<file path="config.mk">
export PLATFORM = asap7
export DESIGN_NAME = calc_keypad_nav
export DESIGN_NICKNAME = d
export VERILOG_FILES = /design/src/rtl/calc_keypad_pkg.sv /design/src/rtl/calc_keypad_nav_btn_debounce.sv /design/src/rtl/calc_keypad_nav.sv
export SDC_FILE = /design/constraint.sdc
export NUM_CORES = 1
export LEC_CHECK = 0
export CAP_MARGIN = 40
export CORE_AREA = 1.5 1.5 15.8 16
export CORNER = TC
export DETAILED_ROUTE_END_ITERATION = 10
export DIE_AREA = 0 0 17.3 17.5
export DONT_BUFFER_PORTS = 1
export PLACE_DENSITY = 0.66
export SLEW_MARGIN = 25
export SYNTH_ARGS = -nofsm -noshare
export SYNTH_HDL_FRONTEND = slang
export SYNTH_SLANG_ARGS = --single-unit
</file>
<file path="constraint.sdc">
# times in ps, capacitances in fF
create_clock -name CLK -period 340 [get_ports CLK]
set_input_delay 34 -clock CLK [delete_from_list [all_inputs] [get_ports CLK]]
set_output_delay 34 -clock CLK [all_outputs]
set_load 2 [all_outputs]
</file>
<file path="src/rtl/calc_keypad_pkg.sv">
// Shared constants and the on-screen keypad layout for the calculator front end.
package calc_keypad_pkg;

  localparam int ROWS = 4;
  localparam int COLS = 6;

  localparam logic [1:0] RST_ROW = 2'd3;
  localparam logic [2:0] RST_COL = 3'd1;

  localparam logic [4:0] KEY_ADD  = 5'h10;
  localparam logic [4:0] KEY_SUB  = 5'h11;
  localparam logic [4:0] KEY_MUL  = 5'h12;
  localparam logic [4:0] KEY_DIV  = 5'h13;
  localparam logic [4:0] KEY_SQRT = 5'h14;
  localparam logic [4:0] KEY_EQ   = 5'h15;
  localparam logic [4:0] KEY_CLR  = 5'h16;
  localparam logic [4:0] KEY_BKSP = 5'h17;

  // One action per cycle, chosen from the button press pulses.
  typedef enum logic [2:0] {
    ACT_NONE,
    ACT_SEL,
    ACT_UP,
    ACT_DOWN,
    ACT_LEFT,
    ACT_RIGHT
  } action_t;

  // Map a cursor position to the key code printed on that cell.
  function automatic logic [4:0] key_at(input logic [1:0] row, input logic [2:0] col);
    logic [4:0] code;
    code = 5'h00;
    case (row)
      2'd0: case (col)
        3'd0: code = 5'h0C;
        3'd1: code = 5'h0D;
        3'd2: code = 5'h0E;
        3'd3: code = 5'h0F;
        3'd4: code = KEY_SQRT;
        3'd5: code = KEY_CLR;
        default: code = 5'h00;
      endcase
      2'd1: case (col)
        3'd0: code = 5'h04;
        3'd1: code = 5'h05;
        3'd2: code = 5'h06;
        3'd3: code = KEY_ADD;
        3'd4: code = KEY_DIV;
        3'd5: code = KEY_MUL;
        default: code = 5'h00;
      endcase
      2'd2: case (col)
        3'd0: code = 5'h07;
        3'd1: code = 5'h08;
        3'd2: code = 5'h09;
        3'd3: code = 5'h0A;
        3'd4: code = 5'h0B;
        3'd5: code = KEY_EQ;
        default: code = 5'h00;
      endcase
      default: case (col)
        3'd0: code = 5'h00;
        3'd1: code = 5'h01;
        3'd2: code = 5'h02;
        3'd3: code = 5'h03;
        3'd4: code = KEY_SUB;
        3'd5: code = KEY_BKSP;
        default: code = 5'h00;
      endcase
    endcase
    return code;
  endfunction

endpackage

</file>
<file path="src/rtl/calc_keypad_nav_btn_debounce.sv">
// Single push-button conditioner: 2-flop synchronizer, stability counter,
// debounced level and a one-cycle press pulse on each accepted 0->1 change.
module btn_debounce #(
  parameter int DEBOUNCE_CYCLES = 250000
) (
  input  logic clk,
  input  logic rst,
  input  logic raw,
  output logic press
);

  localparam int CW = $clog2(DEBOUNCE_CYCLES + 1);

  logic          sync1;
  logic          sync2;
  logic          level;
  logic [CW-1:0] cnt;

  // Synchronize, count disagreement cycles, flip the level once the count has been reached.
  always_ff @(posedge clk) begin
    if (rst) begin
      sync1 <= 1'b0;
      sync2 <= 1'b0;
      level <= 1'b0;
      cnt   <= '0;
      press <= 1'b0;
    end else begin
      sync1 <= raw;
      sync2 <= sync1;
      press <= 1'b0;
      if (sync2 != level) begin
        if (cnt == CW'(DEBOUNCE_CYCLES)) begin
          level <= sync2;
          cnt   <= '0;
          press <= sync2;
        end else begin
          cnt <= cnt + 1'b1;
        end
      end else begin
        cnt <= '0;
      end
    end
  end

endmodule

</file>
<file path="src/rtl/calc_keypad_nav.sv">
// Calculator keypad front end: debounces five buttons, moves a cursor over the
// 4x6 on-screen keypad and hands the selected key to the core via valid/ready.
module calc_keypad_nav
  import calc_keypad_pkg::*;
#(
  parameter int DEBOUNCE_CYCLES = 250000
) (
  input  logic       CLK,
  input  logic       RST,
  input  logic       BM,
  input  logic       BA,
  input  logic       BB,
  input  logic       BD,
  input  logic       BI,
  input  logic       key_ready,
  output logic       key_valid,
  output logic [4:0] key_code,
  output logic [1:0] cur_row,
  output logic [2:0] cur_col
);

  logic    press_m;
  logic    press_a;
  logic    press_b;
  logic    press_d;
  logic    press_i;
  action_t action;

  btn_debounce #(.DEBOUNCE_CYCLES(DEBOUNCE_CYCLES)) u_db_m (.clk(CLK), .rst(RST), .raw(BM), .press(press_m));
  btn_debounce #(.DEBOUNCE_CYCLES(DEBOUNCE_CYCLES)) u_db_a (.clk(CLK), .rst(RST), .raw(BA), .press(press_a));
  btn_debounce #(.DEBOUNCE_CYCLES(DEBOUNCE_CYCLES)) u_db_b (.clk(CLK), .rst(RST), .raw(BB), .press(press_b));
  btn_debounce #(.DEBOUNCE_CYCLES(DEBOUNCE_CYCLES)) u_db_d (.clk(CLK), .rst(RST), .raw(BD), .press(press_d));
  btn_debounce #(.DEBOUNCE_CYCLES(DEBOUNCE_CYCLES)) u_db_i (.clk(CLK), .rst(RST), .raw(BI), .press(press_i));

  // Pick the single highest-priority press; the rest of this cycle's presses are discarded.
  always_comb begin
    action = ACT_NONE;
    if (press_m)      action = ACT_SEL;
    else if (press_a) action = ACT_UP;
    else if (press_b) action = ACT_DOWN;
    else if (press_i) action = ACT_LEFT;
    else if (press_d) action = ACT_RIGHT;
  end

  // Cursor moves one cell per action and saturates at the grid edges.
  always_ff @(posedge CLK) begin
    if (RST) begin
      cur_row <= RST_ROW;
      cur_col <= RST_COL;
    end else begin
      case (action)
        ACT_UP:    if (cur_row != 2'd0)           cur_row <= cur_row - 2'd1;
        ACT_DOWN:  if (cur_row != 2'(ROWS - 1))   cur_row <= cur_row + 2'd1;
        ACT_LEFT:  if (cur_col != 3'd0)           cur_col <= cur_col - 3'd1;
        ACT_RIGHT: if (cur_col != 3'(COLS - 1))   cur_col <= cur_col + 3'd1;
        default: ;
      endcase
    end
  end

  // Key output register: consume on handshake, load on select only when empty.
  always_ff @(posedge CLK) begin
    if (RST) begin
      key_valid <= 1'b0;
      key_code  <= 5'h00;
    end else if (key_valid && key_ready) begin
      key_valid <= 1'b0;
    end else if (action == ACT_SEL && !key_valid) begin
      key_valid <= 1'b1;
      key_code  <= key_at(cur_row, cur_col);
    end
  end

endmodule

</file>
==> results.ini, run 1 <==
[outcome]
status=finished clean

[synth]
synth_warnings=1
synth_cells=594
synth_area_um2=79.6
synthTopCellsByArea=DFFHQNx1 44%, AND3x1 8.2%, NAND2x1 7.7%, OR3x1 5.2%, AND2x2 2.9%
synth_flop_cell=DFFHQNx1
yosys-top-cells-count=121 x DFFHQNx1, 75 x AND3x1, 70 x NAND2x1
avgSynthCellArea_um2=0.134
async_flop_share_pct=0
yosysMostFrequentCell=DFFHQNx1
yosysUniqueCellTypes=32
synth-seq-area-share_pct=44.3
ys_seq_elements=121
synth_top_area_cell=DFFHQNx1
synth_top_area_share_pct=44.3
synthesis.nets=602

[power_and_ir_drop]
ir_worst_vdd_mv=4.82
p_leak_uw=0.0848
power.density_mw_per_mm2=10700

[setup_path]
worstSetupPathType=flip-flop to flip-flop
cp_max_fo=7
crit-reg2reg-launch=u_db_d.cnt[1]$_SDFF_PP0_
startpoint=u_db_d.cnt[1]$_SDFF_PP0_
r2r_setup_slack_ps=40
endpoint_kind=flip-flop
cp.required_ps=408
cp_cell_sequence=OR5x1 > OR4x2 > OR4x1 > NAND2x1 > AND3x2
startpoint_type=flip-flop
slowest_delay_ps=66
cp.arrival_ps=368
slowest_stage=DFFHQNx1

[run]
drv_cap=0

[cts]
clk_latency_ps=84
ctsResizeCount=0
clockRootBuffer=BUFx4
clk_pin_slew_ps=15
hold_buffers=21
htree_levels=4
cts_setup_buffers=0
cts_tree=done
cts_buffers=17
cts_buffer_depth=2
cts_sinks=121

[timing]
tns_ps=0
min_period_ps=300
setup_viol=0
rsz0062_at_grt=no
max_freq_mhz=3340
slew_headroom_pct=61.2
tightest_slew_ps=124
clock_skew_ps=6.82
finalHoldViolations=0
finalMaxSlewViolations=0
min_period_over_period_pct=88.1

[final_layout]
layout.nets=635
fin_cells=746
n_antenna_cell=0
multi_input_area_um2=40.6
drive_gt1_share_pct=25.9
ff_latch_area_um2=35.3
syn_to_final_growth_pct=12.7
num-fill-cells=889

[floorplan]
core_um2=204
initial_utilization_pct=39.0
die_x_um=17.3
ios=19
placementRows=53
die_y_um=17.5
die-area_um2=303

[placement]
gp_congestion=0.526
dpl.cell_count=691
io_buffers=0
dpl.hpwl_um=832

[detailed_routing]
wl_m3_um=615
wl_per_cell_um=1.63
final_antenna_net_count=0
dr_wl_m4_um=79
route.detailed.drc=0
num_vias=5088
routed_wirelength_mm=1.22
drt_first_pass_iters=2
vias_per_cell=6.82
drt_iter0_markers=94
m2Wirelength_um=499

[global_routing]
grt_pass1_wl_mm=2.07
grt_usage_pct=5.04
globalRouteOverflowTotal=0
grt_pass1_vias=4818
grt_max_degree=24

[hold_path]
hp-start=BM
hp-class=primary input to flip-flop

## cells in the final DEF (no fill, tap or decap), types with 2 or more instances in the layout
master	instances
XOR2x2	12
DFFHQNx1	121
INVx3	4
OR5x1	9
NOR2x1	9
AND4x1	19
AO21x1	16
NOR3x1	5
AND2x2	26
OR2x2	24
AOI211x1	2
AND5x1	10
OA211x2	10
XNOR2x2	9
BUFx2	26
OA21x2	10
AND3x2	5
OR4x1	19
OR3x1	47
OAI21x1	16
BUFx3	11
AND3x1	75
BUFx10	18
BUFx24	3
XNOR2x1	4
NAND2x1	70
INVx1	49
## metal layers
metal  track usage (%)  share of wire (%)  vias to the layer above
M2                11.1                 41                     2757
M1                   -                  -                     2127
M4                2.01                6.5                       25
M3                10.2                 50                      179
M7                   0                  0                        -
M6                   0                  0                        0
M5                1.22                1.9                        0
## area by class of cell
type | count | area share [%]
Timing Repair Buffer | 34 | 2.94
Clock buffer | 26 | 6.05
Inverter | 49 | 2.39
Tap cell | 106 | 3.45
Sequential cell | 121 | 39.3
Clock inverter | 6 | 0.569
Multi-Input combinational cell | 404 | 45.3
## kinds of logic after synthesis
| kind of cell | after synthesis | synth area share (%) |
|---|---|---|
| flops | 121 | 44.3 |
| simple gates | 322 | 38.0 |
| xor+xnor | 25 | 5.11 |
| buf+inv | 69 | 4.69 |
| compound gates | 57 | 7.91 |
## final timing paths
path	end	depth (start not counted)
min	u_db_m.sync1$_SDFF_PP0_	4
max	u_db_d.cnt[15]$_SDFF_PP0_	5
min reg2reg	u_db_i.sync2$_SDFF_PP0_	1
max reg2reg	u_db_d.cnt[15]$_SDFF_PP0_	5
## critical path, delay by kind of cell (launching register included)
| family | cells | cell delay, ps |
|---|---|---|
| simple gates | 5 | 217 |
| flops | 1 | 66 |
## registers in the layout (all words and copies together) (netlist names), 2 cells and up
signal / cells
u_db_a.cnt: 18
u_db_b.cnt: 18
u_db_d.cnt: 18
u_db_i.cnt: 18
u_db_m.cnt: 18
key_code: 5
cur_col: 3
cur_row: 2
## where the power goes
| part | switching, µW | internal [µW] | total (µW) |
|---|---|---|---|
| sequential | 1.49 | 426 | 427 |
| clock | 181 | 340 | 521 |
| combinational | 8.25 | 7.35 | 15.6 |
| total | 191 | 772 | 963 |
## stage by stage
| stage | area [µm²] | total power (µW) | worst slack, ps | util (%) | hold WS (ps) |
|---|---|---|---|---|---|
| global placement | 82.1 | 450 | 44.6 | 40.2 | 34.1 |
| detailed placement | 82.1 | 450 | 39.9 | 40.2 | 33.8 |
| CTS | 89.5 | 969 | 40.5 | 43.9 | 0.812 |
| floorplan | 79.6 | 450 | 49.7 | - | 40.0 |
| finish | 89.7 | 963 | 40.4 | 44.0 | 4.45 |
| global route | 89.7 | 985 | 30.9 | 44.0 | 1.10 |
Power figures use the tool's default switching activity.
==> inputs of run 2 (changes only) <==
- CORE_AREA: 1.5 1.5 15.8 16 -> 1 1 15.3 15.5
- DIE_AREA: 0 0 17.3 17.5 -> 0 0 16.3 16.5
- PLACE_DENSITY: 0.66 -> 0.67
==> results.ini, run 2 (same netlist as run 1, synthesis figures left out) <==
[final_layout]
fin_util_pct=43.9  ; was 44.0%
drive_gt1_share_pct=25.9  ; unchanged
syn_to_final_growth_pct=12.6  ; was 12.7%
layout_common_cells=121 x DFFHQNx1, 75 x AND3x1, 70 x NAND2x1  ; unchanged
final_common_cell=DFFHQNx1  ; unchanged
n_antenna_cell=0  ; unchanged
layout.nets=635  ; unchanged

[detailed_routing]
wl_m3_um=591  ; was 615 µm
num_vias=4999  ; was 5088
wl_per_cell_um=1.62  ; was 1.63 µm
drt_iter0_markers=126  ; was 94
m2Wirelength_um=507  ; was 499 µm
final_antenna_net_count=0  ; unchanged
route.detailed.drc=0  ; unchanged
drt_first_pass_iters=4  ; was 2
dr_wl_m4_um=76  ; was 79 µm
vias_per_cell=6.70  ; was 6.82
routed_wirelength_mm=1.21  ; was 1.22 mm

[global_routing]
grt_usage_pct=5.75  ; was 5.04%
grt_pass1_vias=4882  ; was 4818
grt_max_degree=24  ; unchanged
globalRouteOverflowTotal=0  ; unchanged
grt_pass1_wl_mm=2.06  ; was 2.07 mm

[floorplan]
die_y_um=16.5  ; was 17.5 µm
ios=19  ; unchanged
core_um2=204  ; unchanged
die-area_um2=269  ; was 303 µm²
placementRows=53  ; unchanged
die_x_um=16.3  ; was 17.3 µm
initial_utilization_pct=39.0  ; unchanged

[setup_path]
slowest_delay_ps=70  ; was 66 ps
worstSetupPathType=flip-flop to flip-flop  ; unchanged
r2r_setup_slack_ps=39  ; was 40 ps
startpoint_type=flip-flop  ; unchanged
cp_max_fo=9  ; was 7
slowest_stage=DFFHQNx1  ; unchanged
critPathTopFamily=simple AND/OR/NAND/NOR gates  ; unchanged
critPathBufInv=0  ; unchanged
endpoint_kind=flip-flop  ; unchanged
cp.arrival_ps=368  ; about the same
cp_cell_sequence=OR5x1 > OR3x1 > OR4x1 > NAND2x1 > AND3x2  ; was OR5x1 > OR4x2 > OR4x1 > NAND2x1 > AND3x2
cp.required_ps=408  ; about the same

[cts]
clk_latency_ps=83  ; was 84 ps
cts_tree=done  ; unchanged
cts_sinks=121  ; unchanged
cts_buffer_depth=2  ; unchanged
cts_buffers=17  ; unchanged
htree_levels=4  ; unchanged
ctsResizeCount=0  ; unchanged
cts_setup_buffers=0  ; unchanged
clk_pin_slew_ps=15  ; about the same
clockRootBuffer=BUFx4  ; unchanged

[timing]
slew_headroom_pct=60.9  ; was 61.2%
tns_ps=0  ; unchanged
finalMaxSlewViolations=0  ; unchanged
rsz0062_at_grt=no  ; unchanged
finalHoldViolations=0  ; unchanged
tightest_slew_ps=125  ; was 124 ps
clock_skew_ps=5.44  ; was 6.82 ps
max_freq_mhz=3330  ; was 3340 MHz
min_period_ps=301  ; was 300 ps
setup_viol=0  ; unchanged
min_period_over_period_pct=88.4  ; was 88.1%

[power_and_ir_drop]
ir_worst_vdd_mv=5.40  ; was 4.82 mV
power.density_mw_per_mm2=10700  ; about the same
p_leak_uw=0.0846  ; was 0.0848 µW

[hold_path]
hp-class=primary input to flip-flop  ; unchanged

[placement]
dpl.hpwl_um=836  ; was 832 µm
io_buffers=0  ; unchanged
gp_congestion=0.511  ; was 0.526

[outcome]
status=finished clean  ; unchanged

[run]
drv_cap=0  ; unchanged

## run 2: cell count changes in the layout (fill, tap and decap cells not counted)
cell    before  now
INVx5        1    3
BUFx10      18   17
BUFx4f       1    2
INVx3        4    3
INVx6        1    0
## run 2: worst min-delay path, stage by stage
cell	delay, ps
BUFx2	15
BUFx2	17
AND2x2	17
BUFx2	17
## run 2: layout make-up
| cell class | instances | area (µm²) |
|---|---|---|
| clock buffers | 26 | 5.34 |
| clock inverters | 6 | 0.525 |
| fillers | 937 | 114 |
| inverters | 49 | 2.14 |
| multi-input cells | 404 | 40.6 |
| flip-flops and latches | 121 | 35.3 |
| well taps | 106 | 3.09 |
| repair buffers | 34 | 2.64 |
## run 2: timing repair
item                                   4_1_cts  5_1_grt
setup endpoints to repair                    0        0
endpoints found under the hold margin       46        1
hold buffers                                22        1
## run 2: stage by stage
| step | cells | total power [µW] | setup slack (ps) | hold slack [ps] | area [µm²] |
|---|---|---|---|---|---|
| final | 746 | 956 | 39.4 | 4.72 | 89.6 |
| after global routing | 746 | 976 | 31.2 | 0.169 | 89.6 |
| after CTS | 745 | 962 | 39.0 | 0.00708 | 89.5 |
| after detailed placement | 691 | 450 | 38.6 | 33.8 | 82.1 |
| after global placement | 691 | 450 | 44.2 | 34.0 | 82.1 |
| after floorplan | 594 | 450 | 49.7 | 40.0 | 79.6 |
## run 2: final timing paths
path,from,end,depth (start not counted)
max,u_db_m.cnt[0]$_SDFF_PP0_,u_db_m.cnt[16]$_SDFF_PP0_,5
min,BM,u_db_m.sync1$_SDFF_PP0_,4
min reg2reg,u_db_d.sync1$_SDFF_PP0_,u_db_d.sync2$_SDFF_PP0_,1
max reg2reg,u_db_m.cnt[0]$_SDFF_PP0_,u_db_m.cnt[16]$_SDFF_PP0_,5
## run 2: layer usage
metal / vias up / GRT usage [%] / part of all wire, %
M3: 178 / 11.5 / 49
M5: 0 / 1.74 / 2.5
M4: 29 / 2.20 / 6.3
M6: 0 / 0 / 0
M2: 2665 / 12.7 / 42
M1: 2127 / - / -
M7: - / 0 / 0
## run 2: report_power, final
group          switching [µW]  leakage (µW)  internal (µW)  total (µW)
registers                1.72        0.0265            425         427
clock network             181       0.00858            333         513
logic                    7.98        0.0495           7.24        15.3
==> inputs of run 3 (changes only) <==
- PLACE_DENSITY: 0.67 -> default
- PLACE_DENSITY_LB_ADDON: default -> 0.25
==> results.ini, run 3 (same netlist as run 1, synthesis figures left out) <==
[outcome]
status=finished clean  ; unchanged

[detailed_routing]
vias_per_cell=6.75  ; was 6.70
route.detailed.drc=0  ; unchanged
routed_wirelength_mm=1.19  ; was 1.21 mm
drt_iter0_markers=115  ; was 126
num_vias=5035  ; was 4999
final_antenna_net_count=0  ; unchanged
drt_first_pass_iters=4  ; unchanged
wl_per_cell_um=1.59  ; was 1.62 µm

[global_routing]
grt_max_degree=24  ; unchanged
globalRouteOverflowTotal=0  ; unchanged
grt_usage_pct=5.61  ; was 5.75%
grt_pass1_wl_mm=2.03  ; was 2.06 mm
grt_pass1_vias=4692  ; was 4882

[placement]
gp_congestion=0.552  ; was 0.511
dpl.hpwl_um=820  ; was 836 µm
io_buffers=0  ; unchanged

[setup_path]
worstSetupPathType=flip-flop to flip-flop  ; unchanged
critPathTopFamily=simple AND/OR/NAND/NOR gates  ; unchanged
cp_cell_sequence=AND2x2 > AND5x1 > AND4x1 > NOR3x1 > AND2x2  ; was OR5x1 > OR3x1 > OR4x1 > NAND2x1 > AND3x2
cp.arrival_ps=378  ; was 368 ps
cp_max_fo=18  ; was 9
slowest_delay_ps=67  ; was 70 ps
cp.required_ps=415  ; was 408 ps
startpoint_type=flip-flop  ; unchanged
endpoint_kind=flip-flop  ; unchanged
critPathBufInv=0  ; unchanged
timing.critical_path.mode_cell=AND2x2
slowest_stage=DFFHQNx1  ; unchanged

[timing]
clock_skew_ps=5.09  ; was 5.44 ps
finalMaxSlewViolations=0  ; unchanged
tns_ps=0  ; unchanged
rsz0062_at_grt=no  ; unchanged
finalHoldViolations=0  ; unchanged
min_period_over_period_pct=89.2  ; was 88.4%
max_freq_mhz=3300  ; was 3330 MHz
min_period_ps=303  ; was 301 ps
tightest_slew_ps=126  ; was 125 ps
setup_viol=0  ; unchanged
slew_headroom_pct=60.7  ; was 60.9%

[power_and_ir_drop]
ir_worst_vdd_mv=3.42  ; was 5.40 mV
power.density_mw_per_mm2=10200  ; was 10700 mW/mm²
p_leak_uw=0.0837  ; was 0.0846 µW
totalPowerFinal_uw=912  ; was 956 µW

[final_layout]
final_common_cell=DFFHQNx1  ; unchanged
drive_gt1_share_pct=25.9  ; unchanged
layout.nets=635  ; unchanged
syn_to_final_growth_pct=11.9  ; was 12.6%
n_antenna_cell=0  ; unchanged
layout_common_cells=121 x DFFHQNx1, 75 x AND3x1, 70 x NAND2x1  ; unchanged
num-fill-cells=960  ; was 937

[run]
drv_cap=0  ; unchanged

[cts]
htree_levels=4  ; unchanged
cts_buffer_depth=2  ; unchanged
clockRootBuffer=BUFx4  ; unchanged
cts_buffers=17  ; unchanged
cts_setup_buffers=0  ; unchanged
clk_latency_ps=83  ; about the same
cts_sinks=121  ; unchanged
cts_tree=done  ; unchanged
clk_pin_slew_ps=14  ; was 15 ps

[floorplan]
die-area_um2=269  ; unchanged
core_um2=204  ; unchanged
placementRows=53  ; unchanged
ios=19  ; unchanged
die_y_um=16.5  ; unchanged
die_x_um=16.3  ; unchanged
initial_utilization_pct=39.0  ; unchanged

[hold_path]
hp-class=primary input to flip-flop  ; unchanged

run 3: worst paths after layout:
check | end | depth (start not counted) | from | slack (ps)
worst max-delay path | u_db_d.cnt[17]$_SDFF_PP0_ | 5 | u_db_d.cnt[1]$_SDFF_PP0_ | 37
worst min-delay path | u_db_m.sync1$_SDFF_PP0_ | 4 | BM | 4
worst max register to register | u_db_d.cnt[17]$_SDFF_PP0_ | 5 | u_db_d.cnt[1]$_SDFF_PP0_ | 37
worst min register to register | u_db_d.sync2$_SDFF_PP0_ | 1 | u_db_d.sync1$_SDFF_PP0_ | 48
run 3: repair_timing:
action / in CTS / in global routing
resized for setup: 0 / 0
hold buffers: 21 / 1
hold endpoints to repair: 51 / 1
run 3: area by class of cell:
class	count	area (µm²)	share of cell area (%)
multi-input cells	404	40.6	45.5
flip-flops and latches	121	35.3	39.6
clock buffers	29	5.13	5.76
well taps	106	3.09	3.47
repair buffers	34	2.65	2.98
inverters	49	2.14	2.41
clock inverters	3	0.219	0.245
run 3: report_power, final:
part	switching, µW	leakage, µW	internal, µW
Combinational	8.05	0.0497	7.20
Clock	168	0.00758	301
Sequential	1.50	0.0265	426
Total	178	0.0837	734
run 3: layer usage:
layer	up-vias	track usage, %	wire length (µm)
M4	21	1.79	70
M5	0	2.08	25
M7	-	0	0
M1	2129	-	-
M3	151	10.5	563
M2	2734	13.2	529
M6	0	0	0
run 3: worst reg2reg max path, stage delays in order (launching register included):
cell	delay (ps)
DFFHQNx1	67
AND2x2	26
AND5x1	41
AND4x1	47
NOR3x1	68
AND2x2	47
run 3: per-stage QoR:
step	instances	worst slack (ps)	instance area (µm²)	hold slack, ps	utilization [%]
2_1_floorplan	594	49.7	79.6	40.0	-
3_3_place_gp	692	44.7	82.2	32.5	40.3
3_5_place_dp	692	39.6	82.2	32.6	40.3
4_1_cts	745	40.8	89.0	1.81	43.6
5_1_grt	746	29.4	89.1	0.318	43.7
6_report	746	36.7	89.1	3.97	43.7
